===== src/rtl/vending_pkg.sv =====
// Shared types and the coin denomination table for the change dispenser.
// Coin codes run largest-first so a lower code always means a larger coin.
package vending_pkg;

    localparam int unsigned NUM_COINS    = 6;
    localparam int unsigned COIN_W       = 3;
    localparam int unsigned COIN_VALUE_W = 9;

    localparam logic [COIN_W-1:0] COIN_500 = 3'd0;
    localparam logic [COIN_W-1:0] COIN_100 = 3'd1;
    localparam logic [COIN_W-1:0] COIN_25  = 3'd2;
    localparam logic [COIN_W-1:0] COIN_10  = 3'd3;
    localparam logic [COIN_W-1:0] COIN_5   = 3'd4;
    localparam logic [COIN_W-1:0] COIN_1   = 3'd5;

    typedef enum logic [1:0] {
        S_IDLE,
        S_SELECT,
        S_OFFER,
        S_DONE
    } state_e;

    // Value in cents of a coin code; unused codes map to zero.
    function automatic logic [COIN_VALUE_W-1:0] coin_value(input logic [COIN_W-1:0] code);
        logic [COIN_VALUE_W-1:0] value;
        case (code)
            COIN_500: value = 9'd500;
            COIN_100: value = 9'd100;
            COIN_25:  value = 9'd25;
            COIN_10:  value = 9'd10;
            COIN_5:   value = 9'd5;
            COIN_1:   value = 9'd1;
            default:  value = 9'd0;
        endcase
        return value;
    endfunction

endpackage


===== src/rtl/coin_picker.sv =====
// Combinational priority selector: largest available coin whose value fits
// in the remaining amount.
module coin_picker
    import vending_pkg::*;
#(
    parameter int unsigned AMOUNT_W = 16
) (
    input  logic [AMOUNT_W-1:0]  remain_i,
    input  logic [NUM_COINS-1:0] avail_i,
    output logic                 found_o,
    output logic [COIN_W-1:0]    code_o
);

    localparam int unsigned CMP_W = (AMOUNT_W > COIN_VALUE_W) ? AMOUNT_W : COIN_VALUE_W;

    always_comb begin
        found_o = 1'b0;
        code_o  = COIN_500;
        // Scan smallest to largest so the last hit, the largest fitting coin, wins.
        for (int i = NUM_COINS - 1; i >= 0; i--) begin
            if (avail_i[i] &&
                (CMP_W'(coin_value(COIN_W'(i))) <= CMP_W'(remain_i))) begin
                found_o = 1'b1;
                code_o  = COIN_W'(i);
            end
        end
    end

endmodule


===== src/rtl/change_dispenser.sv =====
// Greedy change dispenser: splits an amount into coins and offers them one at a
// time to the hopper. Define COIN_INVENTORY_EN to track per-denomination stock.
module change_dispenser
    import vending_pkg::*;
#(
    parameter int unsigned AMOUNT_W   = 16,
    parameter int unsigned COUNT_W    = 8,
    parameter int unsigned INIT_STOCK = 20
) (
    input  logic                I_CLK,
    input  logic                I_RESET,
    input  logic                I_START,
    input  logic [AMOUNT_W-1:0] I_AMOUNT,
    input  logic                I_COIN_ACK,
    input  logic                I_REFILL,
    output logic                O_BUSY,
    output logic                O_COIN_VALID,
    output logic [2:0]          O_COIN_SEL,
    output logic [AMOUNT_W-1:0] O_REMAIN,
    output logic [COUNT_W-1:0]  O_COIN_COUNT,
    output logic                O_DONE,
    output logic                O_SHORT
);

    state_e                state_q, state_d;
    logic                  busy_q, busy_d;
    logic                  valid_q, valid_d;
    logic [COIN_W-1:0]     sel_q, sel_d;
    logic [AMOUNT_W-1:0]   remain_q, remain_d;
    logic [COUNT_W-1:0]    count_q, count_d;
    logic                  short_q, short_d;

    logic [NUM_COINS-1:0]  avail;
    logic                  pick_found;
    logic [COIN_W-1:0]     pick_code;
    logic                  ack_take;
    logic [AMOUNT_W-1:0]   sel_value;

    assign ack_take  = (state_q == S_OFFER) && I_COIN_ACK;
    assign sel_value = AMOUNT_W'(coin_value(sel_q));

`ifdef COIN_INVENTORY_EN
    localparam int unsigned STOCK_W = $clog2(INIT_STOCK + 1);

    logic [STOCK_W-1:0] stock_q [NUM_COINS];

    // Refill shares the reset path so it wins over a same-cycle ack.
    always_ff @(posedge I_CLK) begin
        if (I_RESET || I_REFILL) begin
            for (int i = 0; i < NUM_COINS; i++) begin
                stock_q[i] <= STOCK_W'(INIT_STOCK);
            end
        end else if (ack_take) begin
            stock_q[sel_q] <= stock_q[sel_q] - STOCK_W'(1);
        end
    end

    always_comb begin
        avail = '0;
        for (int i = 0; i < NUM_COINS; i++) begin
            avail[i] = (stock_q[i] != '0);
        end
    end

    assign O_SHORT = short_q;
`else
    logic unused_cfg;

    assign avail      = {NUM_COINS{1'b1}};
    assign O_SHORT    = 1'b0;
    assign unused_cfg = ^{I_REFILL, short_q, 1'(INIT_STOCK)};
`endif

    coin_picker #(
        .AMOUNT_W(AMOUNT_W)
    ) u_coin_picker (
        .remain_i(remain_q),
        .avail_i (avail),
        .found_o (pick_found),
        .code_o  (pick_code)
    );

    always_ff @(posedge I_CLK) begin
        if (I_RESET) begin
            state_q  <= S_IDLE;
            busy_q   <= 1'b0;
            valid_q  <= 1'b0;
            sel_q    <= COIN_500;
            remain_q <= '0;
            count_q  <= '0;
            short_q  <= 1'b0;
        end else begin
            state_q  <= state_d;
            busy_q   <= busy_d;
            valid_q  <= valid_d;
            sel_q    <= sel_d;
            remain_q <= remain_d;
            count_q  <= count_d;
            short_q  <= short_d;
        end
    end

    always_comb begin
        state_d  = state_q;
        busy_d   = busy_q;
        valid_d  = valid_q;
        sel_d    = sel_q;
        remain_d = remain_q;
        count_d  = count_q;
        short_d  = short_q;

        case (state_q)
            S_IDLE: begin
                if (I_START) begin
                    remain_d = I_AMOUNT;
                    count_d  = '0;
                    short_d  = 1'b0;
                    busy_d   = 1'b1;
                    state_d  = S_SELECT;
                end
            end
            S_SELECT: begin
                // A zero remainder never finds a coin, so it also lands in S_DONE.
                if (pick_found) begin
                    sel_d   = pick_code;
                    valid_d = 1'b1;
                    state_d = S_OFFER;
                end else begin
                    state_d = S_DONE;
                end
            end
            S_OFFER: begin
                if (ack_take) begin
                    remain_d = remain_q - sel_value;
                    if (count_q != {COUNT_W{1'b1}}) begin
                        count_d = count_q + COUNT_W'(1);
                    end
                    valid_d = 1'b0;
                    state_d = S_SELECT;
                end
            end
            S_DONE: begin
                busy_d  = 1'b0;
                short_d = (remain_q != '0);
                state_d = S_IDLE;
            end
            default: begin
                state_d = S_IDLE;
            end
        endcase
    end

    assign O_BUSY       = busy_q;
    assign O_COIN_VALID = valid_q;
    assign O_COIN_SEL   = sel_q;
    assign O_REMAIN     = remain_q;
    assign O_COIN_COUNT = count_q;
    assign O_DONE       = (state_q == S_DONE);

endmodule


===== config.mk =====
export PLATFORM = asap7
export DESIGN_NAME = change_dispenser
export DESIGN_NICKNAME = d
export VERILOG_FILES = /design/src/rtl/vending_pkg.sv /design/src/rtl/coin_picker.sv /design/src/rtl/change_dispenser.sv
export SDC_FILE = /design/constraint.sdc
export NUM_CORES = 1
export LEC_CHECK = 0
export BUFFER_PORTS_ARGS = -buffer_cell BUFx2_ASAP7_75t_R
export CORE_MARGIN = 2
export CORE_UTILIZATION = 35
export CORNER = TC
export CTS_BUF_LIST = BUFx16f_ASAP7_75t_R
export DETAILED_ROUTE_END_ITERATION = 10
export GPL_TIMING_DRIVEN = 0
export HOLD_SLACK_MARGIN = 8.0
export PLACE_DENSITY = 0.66
export SLEW_MARGIN = 20
export SYNTH_ARGS = -nofsm -noshare
export SYNTH_HDL_FRONTEND = slang
export SYNTH_SLANG_ARGS = --single-unit

===== constraint.sdc =====
# times in ps, capacitances in fF
create_clock -name I_CLK -period 710 [get_ports I_CLK]
set_input_delay 71 -clock I_CLK [delete_from_list [all_inputs] [get_ports I_CLK]]
set_output_delay 71 -clock I_CLK [all_outputs]
set_load 1 [all_outputs]

; Word-level counts from Yosys, hierarchy flattened
; Index checks and enable logic that the tools add are counted.
[classes]
n_eq_ne = 13
muxes = 29
n_lt_le_gt_ge = 6
reduce_logical = 12
addsub = 2
[op_table]
columns = cell, count
row1 = 9-bit case mux with 6 select lines, 1
row2 = 16-bit two-way mux, 2
row3 = 16-bit case mux with 2 select lines, 1
row4 = 8-bit two-way mux, 3
row5 = 3-bit two-way mux, 6
row6 = 1-bit by 16-bit less-or-equal comparator with 1-bit output (first input constant), 1
row7 = 3-bit by 16-bit less-or-equal comparator with 1-bit output (first input constant), 1
row8 = 4-bit by 16-bit less-or-equal comparator with 1-bit output (first input constant), 1
row9 = 5-bit by 16-bit less-or-equal comparator with 1-bit output (first input constant), 1
row10 = 7-bit by 16-bit less-or-equal comparator with 1-bit output (first input constant), 1
row11 = 9-bit by 16-bit less-or-equal comparator with 1-bit output (first input constant), 1
row12 = 8-bit case mux with 2 select lines, 1
row13 = 16-bit by 9-bit subtractor with 16-bit output, 1
row14 = 1-bit two-way mux, 10
row15 = 8-bit by 1-bit adder with 8-bit output (second input constant), 1
row16 = 8-bit inequality test (second input constant), 1
row17 = 2-bit case mux with 4 select lines, 1
row18 = 3-bit by 2-bit equality test with 1-bit output (second input constant), 2
row19 = 3-bit equality test (second input constant), 2
row20 = 2-bit inequality test (second input constant), 3
row21 = 2-bit AND reduction, 3
row22 = 3-bit AND reduction, 2
row23 = 2-bit nonzero test, 3
row24 = 2-bit equality test (second input constant), 2
row25 = other kinds (9), 11
[totals]
wordCells = 68
out_inout_bits = 31
in_bits = 21
regBits = 31

; Longest topological paths before layout
; Gate-level depths: netlist of run 1.
[depth]
word_depth = 9
ltp_mapped = 12
depth_no_buf = 12

; Modules after synthesis
; From an unflattened synthesis of run 1, not the netlist that was laid out.
[unflattened]
hier_cells = 326
area_unflattened_um2 = 38.389
[by_module_without_submodules]
columns = mod, seq_area_each_um2, cells_each, area_each_um2, n_inst
row1 = change_dispenser, 9.040, 291, 34.759, 1
row2 = coin_picker, 0.000, 35, 3.630, 1

; Worst setup path before layout of run 1
; Ideal clock, no wire load.
[synth_path]
kind = reg2reg
from = register sel_q[2] (netlist: O_COIN_SEL[2])
to = register remain_q[10] (netlist: O_REMAIN[10])
slack_ps = 306.3
n_path_buf = 1
t_arrival_ps = 383.2
setup_ps = 20.4
synth_period_minus_slack_ps = 403.7
stages_incl_launch_ff = 13
t_required_ps = 689.6
cell_sequence = DFFHQNx1 > BUFx3 > AND3x1 > AO21x1 > NAND2x1 > FAx1 > OR2x2 > AO221x1 > AO211x2 > AND2x2 > OA211x2 > AO21x1 > AO32x1
[synth_via]
elab_chain_len = 5
word_cells_on_any_way = 10
cone_classes = add/sub (1) / eq/ne (5) / mux (3) / reduce/logical (1)
[synth_rtl]
columns = item, line
row1 = start: declaration, change_dispenser.sv:28  ; logic [COIN_W-1:0] sel_q, sel_d;
row2 = start signal: assignment, change_dispenser.sv:96  ; sel_q <= sel_d;
row3 = "3-bit equality test, or another cell as far along", vending_pkg.sv:26  ; case (code)
row4 = 9-bit case mux with 6 select lines *, vending_pkg.sv:26
row5 = 16-bit by 9-bit subtractor with 16-bit output *, change_dispenser.sv:134  ; remain_d = remain_q - sel_value;
row6 = 16-bit two-way mux *, change_dispenser.sv:133  ; if (ack_take) begin
row7 = 16-bit case mux with 2 select lines *, change_dispenser.sv:112  ; case (state_q)
row8 = end signal: assignment, change_dispenser.sv:97  ; remain_q <= remain_d;
row9 = end: declaration, change_dispenser.sv:29  ; logic [AMOUNT_W-1:0] remain_q, remain_d;
; Every way passes the cells marked *; elsewhere a longest branch is shown, timed or not. The select of a mux whose other input is x is not followed.
; A chain may end at the register's enable or synchronous reset.

; Final worst setup path of run 1
; Same ends and word-level chain as after synthesis.

==> results of run 1 <==
[through the flow]
| step | utilization | std cells |
|---|---|---|
| 2_1_floorplan | - | 320 |
| 3_3_place_gp | 0.4187 | 442 |
| 3_5_place_dp | 0.4187 | 442 |
| 4_1_cts | 0.4387 | 450 |
| 5_1_grt | 0.4387 | 450 |
| 6_report | 0.4387 | 450 |
[layer usage]
metal	global-route usage	part of all wire
M2	0.1290	0.42
M3	0.1007	0.46
M4	0.01817	0.086
M5	0.01782	0.040
M6	0	0
M7	0	0
[area by class of cell]
class	count	area share
buffer	22	0.04009
clock buffer	6	0.04302
clock inverter	2	0.002608
inverter	35	0.03520
multi-input combinational	231	0.5495
sequential	31	0.2021
tap	74	0.04824
tie	1	0.0009778
timing repair buffer	48	0.07823
[worst min-delay path by stage]
| stage | start | endpoint | depth (start not counted) |
|---|---|---|---|
| 2_1_floorplan | O_COIN_VALID$_SDFFE_PP0P_ | O_COIN_VALID$_SDFFE_PP0P_ | 2 |
| 3_3_place_gp | O_COIN_VALID$_SDFFE_PP0P_ | O_COIN_VALID$_SDFFE_PP0P_ | 2 |
| 3_5_place_dp | O_COIN_VALID$_SDFFE_PP0P_ | O_COIN_VALID$_SDFFE_PP0P_ | 2 |
| 4_1_cts | I_COIN_ACK | O_COIN_VALID$_SDFFE_PP0P_ | 3 |
| 5_1_grt | I_COIN_ACK | state_q[1]$_SDFFE_PP0P_ | 3 |
| 6_report | I_COIN_ACK | state_q[1]$_SDFFE_PP0P_ | 3 |
[where the power goes]
group          switching [uW]  internal (uW)
Sequential               3.78           59.0
Combinational            45.6           45.9
Clock                    25.8           58.8
[worst min-delay path: cells and delay by family]
| kind | cells | cell delay (ps) |
|---|---|---|
| AO/OA/AOI/OAI | 1 | 21 |
| buffers and inverters | 1 | 16 |
| AND/OR/NAND/NOR | 1 | 8 |
[kinds of logic (layout without fill, tap and decap cells)]
group,after synthesis,in the layout
compound gates,94,94
flops,31,31
fa+ha+maj,2,2
buf+inv,57,113
simple gates,117,117
xor+xnor,18,18
other cells,1,1
[placed cells by master, fill, tap and decap left out, types with 3 or more instances in the layout]
cell	netlist	layout
XNOR2x2	17	17
AOI21x1	10	10
INVx2	1	3
BUFx2	17	65
OA211x2	14	14
OR3x1	18	18
NOR2x1	9	9
OAI21x1	6	6
AO32x1	4	4
AND2x2	23	23
DFFHQNx1	31	31
AO21x1	32	32
OA21x2	14	14
BUFx3	3	3
NAND2x1	21	21
OR2x2	7	7
AND4x1	12	12
BUFx16f	0	6
INVx1	33	33
AND3x1	19	19
AOI211x1	5	5
[flip-flops by register name, indices dropped and copies added, names as in the netlist]
signal / flops
O_BUSY: 1
O_COIN_COUNT: 8
O_COIN_SEL: 3
O_COIN_VALID: 1
O_REMAIN: 16
state_q: 2
==> impl_results.rst, run 1 <==
.. list-table::
   :header-rows: 1

   * - Metric
     - Value
   * - Remaining DRCs
     - 0
   * - Worst setup EP type
     - register
   * - Clock tree from TritonCTS
     - done
   * - Unique masters post-synth
     - 39
   * - Unrepaired setup endpoints after global routing
     - false
   * - Cell breakdown of the critical path
     - BUFx3 -> AND3x1 -> AO21x1 -> NAND2x1 -> FAx1 -> AND2x2 -> AO221x1 -> AO211x2 -> AND2x2 -> OA211x2 -> AO21x1 -> AO32x1
   * - Via count of the first global-routing pass
     - between 2k and 3k
   * - Average footprint of a synthesized cell
     - 0.1157 um2
   * - Register-to-register setup slack
     - 273 ps
   * - Yosys top cell by area
     - DFFHQNx1
   * - Fraction of the mapped netlist area in compound gates
     - 0.2886
   * - Length of routed wiring on M2
     - around 400 um
   * - Gate count of the mapped netlist
     - between 300 and 400
   * - Design Area, Final
     - 44.73 um2
   * - N_diodes
     - 0
   * - Data required time at the worst endpoint
     - between 700 and 800 ps
   * - Final max-slew violation count
     - 0
   * - Nets
     - about 400
   * - Number of buffers and inverters on the critical path
     - 1
   * - Power per cell area
     - 5342 nW/um2
   * - Accumulated negative setup slack
     - 0 ps
   * - Cell family with the largest share of critical-path delay
     - compound AO/OA/AOI/OAI gates
   * - Placeable core region
     - just over 100 um2
   * - Worst setup SP type
     - register
   * - Number of clock sinks
     - 31
   * - Capturing instance or port of the critical path
     - O_REMAIN[10]$_SDFFE_PP0P_
   * - Global-route total usage across every layer
     - 0.05456
   * - Slack of the critical path
     - approximately 270 ps
   * - WS Path Type
     - register to register
   * - Overall power consumption
     - 239.0 uW
   * - FFs w/ async S/R, synth
     - 0
   * - Final hold violation count
     - 0
   * - Area fraction in and, or, nand and nor cells after synthesis
     - 0.2882
   * - Post-CTS Resized
     - 0
   * - Detailed placement HPWL
     - 728 um
   * - Most frequent cells after synthesis
     - 33 x INVx1, 32 x AO21x1, 31 x DFFHQNx1
   * - Multi-input gate area
     - 24.58 um2
   * - Drt via density
     - roughly 6.9
   * - Normalized max-slew margin
     - 0.7751
   * - Setup violations, final
     - 0
   * - Xor/xnor share of the synthesized area
     - 0.07795
   * - Reg-to-Reg End
     - O_REMAIN[10]$_SDFFE_PP0P_
   * - Signed area change from the synthesized netlist to the final layout
     - 20.79%
   * - Highest ir drop seen on vdd
     - 2.025 mV
   * - Average detailed-routed wire length per instance
     - between 2 and 2.5 um
   * - Buffer levels on the longest clock path
     - 2
   * - Synthesized cell area
     - 37.03 um2
   * - Total via count after detailed routing
     - 3100
   * - Prevailing post-synth register cell
     - DFFHQNx1
   * - Worst Path Arrival
     - 471 ps
   * - First-pass GRT wire length
     - 1470 um
   * - Initial DRC count
     - around 110
   * - Vertical die dimension
     - approximately 14 um
   * - Fraction of final layout cells sized beyond drive strength 1
     - 0.4309
   * - Number of routed nets with antenna violations
     - 0
   * - Maximum level of the CTS H-tree
     - 2
   * - Crit-path max cell delay
     - 67 ps
   * - Layout filler cell count
     - approximately 530
   * - Worst setup path startpoint
     - O_COIN_SEL[2]$_SDFFE_PP0P_
   * - Transition at the pin with the smallest max-transition slack
     - 71.97 ps
   * - Placer Congestion
     - 0.5493
   * - Number of CTS-inserted buffers
     - 5
   * - Maximum Capacitance Violations
     - 0
   * - Placed Instance Area
     - 42.69 um2
   * - Initial standard-cell utilization of the core
     - 0.3632
   * - M4 WL
     - 81 um
   * - Kind of path behind the tightest hold check
     - primary input to register
   * - Post-synthesis sequential element count
     - 31
   * - Leading post-synthesis cells by cell area
     - DFFHQNx1 24%, AO21x1 7.6%, XNOR2x2 7.4%
   * - Launch point of the worst reg-to-reg path
     - O_COIN_SEL[2]$_SDFFE_PP0P_
   * - Max Fclk
     - 2289 MHz
   * - Synthesis warning total
     - 1
   * - Worst-path clk slew
     - 11 ps
   * - Number of input and output port buffers inserted
     - 48
   * - Horizontal die dimension
     - 14.29 um
   * - Leak
     - around 0.041 uW
   * - Status
     - finished clean
   * - Top cell type's share of synthesized area
     - 0.2441
   * - Fraction of the mapped netlist area in adder cells
     - 0.009055
   * - Root Buffer
     - BUFx16f
   * - Cells on worst reg2reg path
     - 12
   * - Cell with the most instances after synthesis
     - INVx1
   * - Post-CTS Setup Bufs
     - 0
   * - Source-to-sink clock delay at the later pin of the worst-skew pair
     - just over 40 ps
   * - Remaining global-route overflow
     - 0
   * - Total M3 wirelength after detailed routing
     - 428 um
   * - Initial DRT Pass Iterations
     - 4
   * - Worst setup timing slack at the placement stage
     - 276.5 ps
   * - Hold_ws
     - 63.24 ps
   * - Site Rows
     - 37
   * - Critical path depth
     - 12
   * - Sum of routed wire length over all layers
     - 939 um
   * - CP max stage cell
     - DFFHQNx1
   * - Dominant combinational cell family by area after synthesis
     - compound AO/OA/AOI/OAI gates
   * - Die Area
     - 204.1 um2
   * - Proportion of synthesized chip area in sequential cells
     - 0.2441
   * - Fin crit period
     - 436.8 ps
   * - Share of the cycle needed by the critical path after routing
     - 0.6152
   * - CP max FO
     - 10
   * - Storage cell area
     - approximately 9 um2
   * - Pin count of the biggest net entering global routing
     - 11
   * - Number of buffers inserted for hold repair after clock tree synthesis
     - 0
   * - Final Skew
     - approximately 2.6 ps
   * - Synthesized Nets
     - ~340
   * - Number of I/O pins
     - 52
Note: power is estimated with default switching activity, not from simulation.
==> run 2: changes to the inputs <==
--- a/config.mk
+++ b/config.mk
@@ -13,7 +13,7 @@
 export DETAILED_ROUTE_END_ITERATION = 10
 export GPL_TIMING_DRIVEN = 0
 export HOLD_SLACK_MARGIN = 8.0
-export PLACE_DENSITY = 0.66
+export PLACE_DENSITY = 0.68
 export SLEW_MARGIN = 20
 export SYNTH_ARGS = -nofsm -noshare
 export SYNTH_HDL_FRONTEND = slang
==> constraint.sdc (replaced) <==
# times in ps, capacitances in fF
create_clock -name I_CLK -period 385 [get_ports I_CLK]
set_input_delay 38.5 -clock I_CLK [delete_from_list [all_inputs] [get_ports I_CLK]]
set_output_delay 38.5 -clock I_CLK [all_outputs]
set_load 1 [all_outputs]
==> impl_results.rst, run 2 (synthesis gave the netlist of run 1 again) <==
.. list-table::
   :header-rows: 1

   * - Metric
     - Value
   * - Initial standard-cell utilization of the core
     - 0.3632
   * - Unrepaired setup endpoints after global routing
     - true
   * - Site Rows
     - 37
   * - Final hold violation count
     - 0
   * - Worst setup SP type
     - register
   * - Cells on worst reg2reg path
     - 12
   * - Final standard cell count with taps included and fillers excluded
     - 454
   * - Total M3 wirelength after detailed routing
     - ~420 um
   * - Leak
     - 0.04131 uW
   * - Design Area, Final
     - 45.04 um2
   * - Placeable core region
     - 102.0 um2
   * - Register-to-register setup slack
     - -17 ps
   * - Average detailed-routed wire length per instance
     - 2.053 um
   * - Length of routed wiring on M2
     - 396 um
   * - Nets
     - 401
   * - Sum of routed wire length over all layers
     - just over 900 um
   * - Max Fclk
     - 2488 MHz
   * - Placer Congestion
     - between 0.5 and 0.6
   * - Via count of the first global-routing pass
     - 2842
   * - Worst setup EP type
     - register
   * - Data required time at the worst endpoint
     - between 400 and 500 ps
   * - Failing checks
     - negative setup slack
   * - Final max-slew violation count
     - 0
   * - First-pass GRT wire length
     - 1467 um
   * - Cell breakdown of the critical path
     - BUFx6f -> AND3x1 -> AO21x2 -> NAND2x2 -> FAx1 -> AND2x2 -> AO221x1 -> AO211x2 -> AND2x4 -> OA211x2 -> AO21x1 -> AO32x1
   * - Source-to-sink clock delay at the later pin of the worst-skew pair
     - 40 ps
   * - Remaining global-route overflow
     - 0
   * - Slack of the critical path
     - -16.87 ps
   * - Clock tree from TritonCTS
     - done
   * - WS Path Type
     - register to register
   * - Number of input and output port buffers inserted
     - 48
   * - Hold_ws
     - 31.13 ps
   * - Transition at the pin with the smallest max-transition slack
     - 74.01 ps
   * - Cell family with the largest share of critical-path delay
     - compound AO/OA/AOI/OAI gates
   * - Number of routed nets with antenna violations
     - 0
   * - Top library cells by usage in the layout, fill and taps aside
     - 65 x BUFx2, 32 x INVx1, 31 x DFFHQNx1, 31 x AO21x1, 22 x AND2x2
   * - Vertical die dimension
     - between 10 and 15 um
   * - Status
     - finished, violations left
   * - Overall power consumption
     - 426.1 uW
   * - CP max stage cell
     - DFFHQNx1
   * - Leading cell type in the layout, fill and taps excluded
     - BUFx2
   * - Accumulated negative setup slack
     - -59.77 ps
   * - Worst Path Arrival
     - approximately 440 ps
   * - Normalized max-slew margin
     - 0.7687
   * - Maximum level of the CTS H-tree
     - 2
   * - Highest ir drop seen on vdd
     - 4.167 mV
   * - Remaining DRCs
     - 0
   * - N_diodes
     - 0
   * - Setup violations, final
     - 6
   * - Number of clock sinks
     - 31
   * - Fraction of final layout cells sized beyond drive strength 1
     - 0.4447
   * - Power per cell area
     - 9462 nW/um2
   * - Buffer levels on the longest clock path
     - 2
   * - Total via count after detailed routing
     - between 3k and 4k
   * - Drt via density
     - just under 7
   * - Final Skew
     - 2.259 ps
   * - Pin count of the biggest net entering global routing
     - 11
   * - Worst-path clk slew
     - 10 ps
   * - Kind of path behind the tightest hold check
     - primary input to register
   * - Number of CTS-inserted buffers
     - 5
   * - Number of buffers and inverters on the critical path
     - 1
   * - Share of the cycle needed by the critical path after routing
     - 1.044
   * - Maximum Capacitance Violations
     - 0
   * - Fin crit period
     - ~400 ps
   * - Critical path depth
     - 12
   * - Capturing instance or port of the critical path
     - O_REMAIN[10]$_SDFFE_PP0P_
   * - M4 WL
     - about 80 um
   * - Root Buffer
     - BUFx16f
   * - Number of buffers inserted for hold repair after clock tree synthesis
     - 0
   * - Die Area
     - 204.1 um2
   * - Global-route total usage across every layer
     - 0.05438
   * - Initial DRC count
     - 69
   * - Crit-path max cell delay
     - between 60 and 70 ps
   * - CP max FO
     - 5
   * - Worst setup path startpoint
     - O_COIN_SEL[2]$_SDFFE_PP0P_
   * - Placed Instance Area
     - between 40 and 50 um2
   * - Reg-to-Reg End
     - O_REMAIN[10]$_SDFFE_PP0P_
   * - DP Cell Count
     - between 400 and 500
   * - Max FFs per register
     - 16
   * - Signed area change from the synthesized netlist to the final layout
     - 21.61%
   * - Horizontal die dimension
     - 14.29 um
   * - Initial DRT Pass Iterations
     - 2
   * - Launch point of the worst reg-to-reg path
     - O_COIN_SEL[2]$_SDFFE_PP0P_
   * - Detailed placement HPWL
     - 725.3 um
   * - Number of I/O pins
     - 52
[run 2: repair_timing]
action,CTS,global route
resized for setup,3,0
setup endpoints to repair,7,6
pin swaps,10,8
setup buffers,4,0
gates cloned,0,0
[run 2: metrics by stage]
stage                     worst slack, ps    util
final                              -16.87  0.4417
after global routing               -25.77  0.4417
after CTS                          -19.26  0.4417
after detailed placement           -38.61  0.4198
after global placement             -37.71  0.4198
after floorplan                    -12.21       -
[run 2: report_power, final]
group / internal (uW) / switching [uW]
Combinational: 87.7 / 84.6
Sequential: 109 / 7.02
Clock: 91.8 / 46.1
[run 2: how the worst min path moves through the flow]
| stage | startpoint | end | cells after the start |
|---|---|---|---|
| after floorplan | I_COIN_ACK | state_q[1]$_SDFFE_PP0P_ | 2 |
| final | I_COIN_ACK | state_q[1]$_SDFFE_PP0P_ | 3 |
| after CTS | I_COIN_ACK | state_q[1]$_SDFFE_PP0P_ | 3 |
| after global placement | O_COIN_VALID$_SDFFE_PP0P_ | O_COIN_VALID$_SDFFE_PP0P_ | 2 |
| after detailed placement | O_COIN_VALID$_SDFFE_PP0P_ | O_COIN_VALID$_SDFFE_PP0P_ | 2 |
| after global routing | I_COIN_ACK | O_COIN_VALID$_SDFFE_PP0P_ | 3 |
[run 2: layout make-up]
class	count	area, um2
buffer	22	1.852
clock buffer	5	1.604
clock inverter	3	0.1895
fill	559	56.92
inverter	35	1.589
multi-input combinational	231	24.71
sequential	31	9.040
tap	74	2.158
tie	1	0.04374
timing repair buffer	52	3.849
[run 2: layer usage]
layer	GRT usage	share of wire	vias to the layer above
M3	0.1027	0.45	177
M5	0.01491	0.033	0
M6	0	0	0
M2	0.1275	0.42	1644
M1	-	-	1226
M7	0	0	-
M4	0.01893	0.086	32
[run 2: worst register-to-register path: cells and delay by family (launching register included)]
family	cells	stage delay (ps)
buffers and inverters	1	28
adder cells (fa/ha/maj)	1	28
flip-flops	1	66
AND/OR/NAND/NOR	4	85
AO/OA/AOI/OAI	6	190
==> run 3: changes to the inputs <==
--- a/config.mk
+++ b/config.mk
@@ -7,13 +7,13 @@
 export LEC_CHECK = 0
 export BUFFER_PORTS_ARGS = -buffer_cell BUFx2_ASAP7_75t_R
 export CORE_MARGIN = 2
-export CORE_UTILIZATION = 35
+export CORE_UTILIZATION = 52
 export CORNER = TC
 export CTS_BUF_LIST = BUFx16f_ASAP7_75t_R
 export DETAILED_ROUTE_END_ITERATION = 10
 export GPL_TIMING_DRIVEN = 0
 export HOLD_SLACK_MARGIN = 8.0
-export PLACE_DENSITY = 0.68
+export PLACE_DENSITY = 0.89
 export SLEW_MARGIN = 20
 export SYNTH_ARGS = -nofsm -noshare
 export SYNTH_HDL_FRONTEND = slang
==> impl_results.rst, run 3 (synthesis gave the netlist of run 1 again) <==
.. list-table::
   :header-rows: 1

   * - Metric
     - Value
   * - Leading cell type in the layout, fill and taps excluded
     - BUFx2
   * - Number of I/O pins
     - 52
   * - Buffer levels on the longest clock path
     - 2
   * - Pin count of the biggest net entering global routing
     - 12
   * - Nets
     - 402
   * - Register-to-register setup slack
     - -19 ps
   * - Data required time at the worst endpoint
     - 420 ps
   * - Accumulated negative setup slack
     - -76.39 ps
   * - Number of clock sinks
     - 31
   * - Final hold violation count
     - 0
   * - WS Path Type
     - register to register
   * - Design Area, Final
     - 45.29 um2
   * - Leak
     - between 0.04 and 0.05 uW
   * - Vertical die dimension
     - 12.44 um
   * - CP max FO
     - 5
   * - Max FFs per register
     - 16
   * - Remaining global-route overflow
     - 0
   * - Root Buffer
     - BUFx16f
   * - Placer Congestion
     - 0.5769
   * - Slack of the critical path
     - -19.47 ps
   * - Top library cells by usage in the layout, fill and taps aside
     - 65 x BUFx2, 32 x INVx1, 31 x DFFHQNx1, 31 x AO21x1, 22 x AND2x2
   * - Setup violations, final
     - 6
   * - Detailed placement HPWL
     - around 690 um
   * - Worst Path Arrival
     - 439 ps
   * - Unrepaired setup endpoints after global routing
     - true
   * - Number of input and output port buffers inserted
     - 48
   * - Max Fclk
     - roughly 2500 MHz
   * - Via count of the first global-routing pass
     - about 3.0k
   * - Sum of routed wire length over all layers
     - 938 um
   * - Multi-input gate area
     - 24.77 um2
   * - Hold_ws
     - 30.28 ps
   * - Drt via density
     - 7.329
   * - Final max-slew violation count
     - 0
   * - First-pass GRT wire length
     - 1488 um
   * - Site Rows
     - 30
   * - Maximum level of the CTS H-tree
     - 2
   * - Horizontal die dimension
     - 12.44 um
   * - Final Skew
     - between 2 and 2.5 ps
   * - Worst setup timing slack at the placement stage
     - -38.27 ps
   * - Worst-path clk slew
     - 11 ps
   * - Fin crit period
     - between 400 and 500 ps
   * - Overall power consumption
     - 465.3 uW
   * - Placed Instance Area
     - ~42 um2
   * - N_diodes
     - 0
   * - Storage cell area
     - 9.040 um2
   * - Remaining DRCs
     - 0
   * - Transition at the pin with the smallest max-transition slack
     - 73.76 ps
   * - Number of buffers inserted for hold repair after clock tree synthesis
     - 0
   * - Number of CTS-inserted buffers
     - 5
   * - Die Area
     - 154.7 um2
   * - Total via count after detailed routing
     - 3232
   * - Global-route total usage across every layer
     - 0.07433
   * - Normalized max-slew margin
     - 0.7695
   * - Fraction of final layout cells sized beyond drive strength 1
     - 0.4488
   * - Worst setup SP type
     - register
   * - Share of the cycle needed by the critical path after routing
     - 1.051
   * - Signed area change from the synthesized netlist to the final layout
     - 22.28%
   * - Cells on worst reg2reg path
     - 12
   * - Layout filler cell count
     - 363
   * - Worst hold path cell count
     - 3
   * - Power per cell area
     - 10280 nW/um2
   * - Worst setup EP type
     - register
   * - Source-to-sink clock delay at the later pin of the worst-skew pair
     - roughly 40 ps
   * - Average detailed-routed wire length per instance
     - approximately 2.1 um
   * - Highest ir drop seen on vdd
     - 4.168 mV
   * - Initial DRT Pass Iterations
     - 4
   * - Maximum Capacitance Violations
     - 0
   * - Kind of path behind the tightest hold check
     - primary input to register
   * - Placeable core region
     - 67.80 um2
   * - Status
     - finished, violations left
   * - Initial DRC count
     - 98
   * - Initial standard-cell utilization of the core
     - 0.5462
   * - Number of routed nets with antenna violations
     - 0
   * - Failing checks
     - negative setup slack
   * - Clock tree from TritonCTS
     - done
-- run 3: cell types whose count changed in the layout (fill, tap and decap cells not counted) --
cell | previous run | this run
NAND2x1 | 20 | 19
BUFx3 | 6 | 7
BUFx16f | 5 | 7
INVx2 | 4 | 3
INVx3 | 2 | 1
NAND2x2 | 1 | 2
-- run 3: cell type report --
class | instances | area share
multi-input combinational | 231 | 0.5470
sequential | 31 | 0.1996
timing repair buffer | 53 | 0.08693
clock buffer | 7 | 0.04958
buffer | 22 | 0.04089
tap | 60 | 0.03863
inverter | 35 | 0.03509
clock inverter | 1 | 0.001288
tie | 1 | 0.0009659
-- run 3: critical path, cell delays in order, from the launching register on --
cell and delay [ps]:
DFFHQNx1 66, BUFx6f 27, AND3x1 17, AO21x2 30, NAND2x2 15, FAx1 29, AND2x2 32, AO221x1 36
AO211x2 30, AND2x4 22, OA211x2 37, AO21x1 23, AO32x1 32
-- run 3: worst paths after layout --
check | from | end
worst max-delay path | O_COIN_SEL[2]$_SDFFE_PP0P_ | O_REMAIN[10]$_SDFFE_PP0P_
worst max register to register | O_COIN_SEL[2]$_SDFFE_PP0P_ | O_REMAIN[10]$_SDFFE_PP0P_
worst min-delay path | I_COIN_ACK | O_COIN_VALID$_SDFFE_PP0P_
worst min register to register | O_COIN_VALID$_SDFFE_PP0P_ | O_COIN_VALID$_SDFFE_PP0P_
-- run 3: what timing repair did --
item                       CTS  global route
setup endpoints to repair    7             7
setup buffers                4             1
pin swaps                    6             4
hold endpoints to repair     0             0
gates resized for setup      3             1
-- run 3: power by group --
group          internal (uW)  switching [uW]
Clock                    125            48.8
Combinational           88.6            86.7
Sequential               109            7.00
-- run 3: through the flow --
stage	cells	utilization
6_report	441	0.6680
3_5_place_dp	428	0.6254
2_1_floorplan	320	-
3_3_place_gp	428	0.6254
4_1_cts	440	0.6658
5_1_grt	441	0.6680
-- run 3: routing by layer --
layer,wire length (um),part of all wire,global-route usage,up-vias
M1,-,-,-,1228
M2,323,0.34,0.1578,1706
M3,458,0.49,0.1531,262
M4,117,0.12,0.02616,36
M5,39,0.042,0.02253,0
M6,0,0,0,0
M7,0,0,0,-
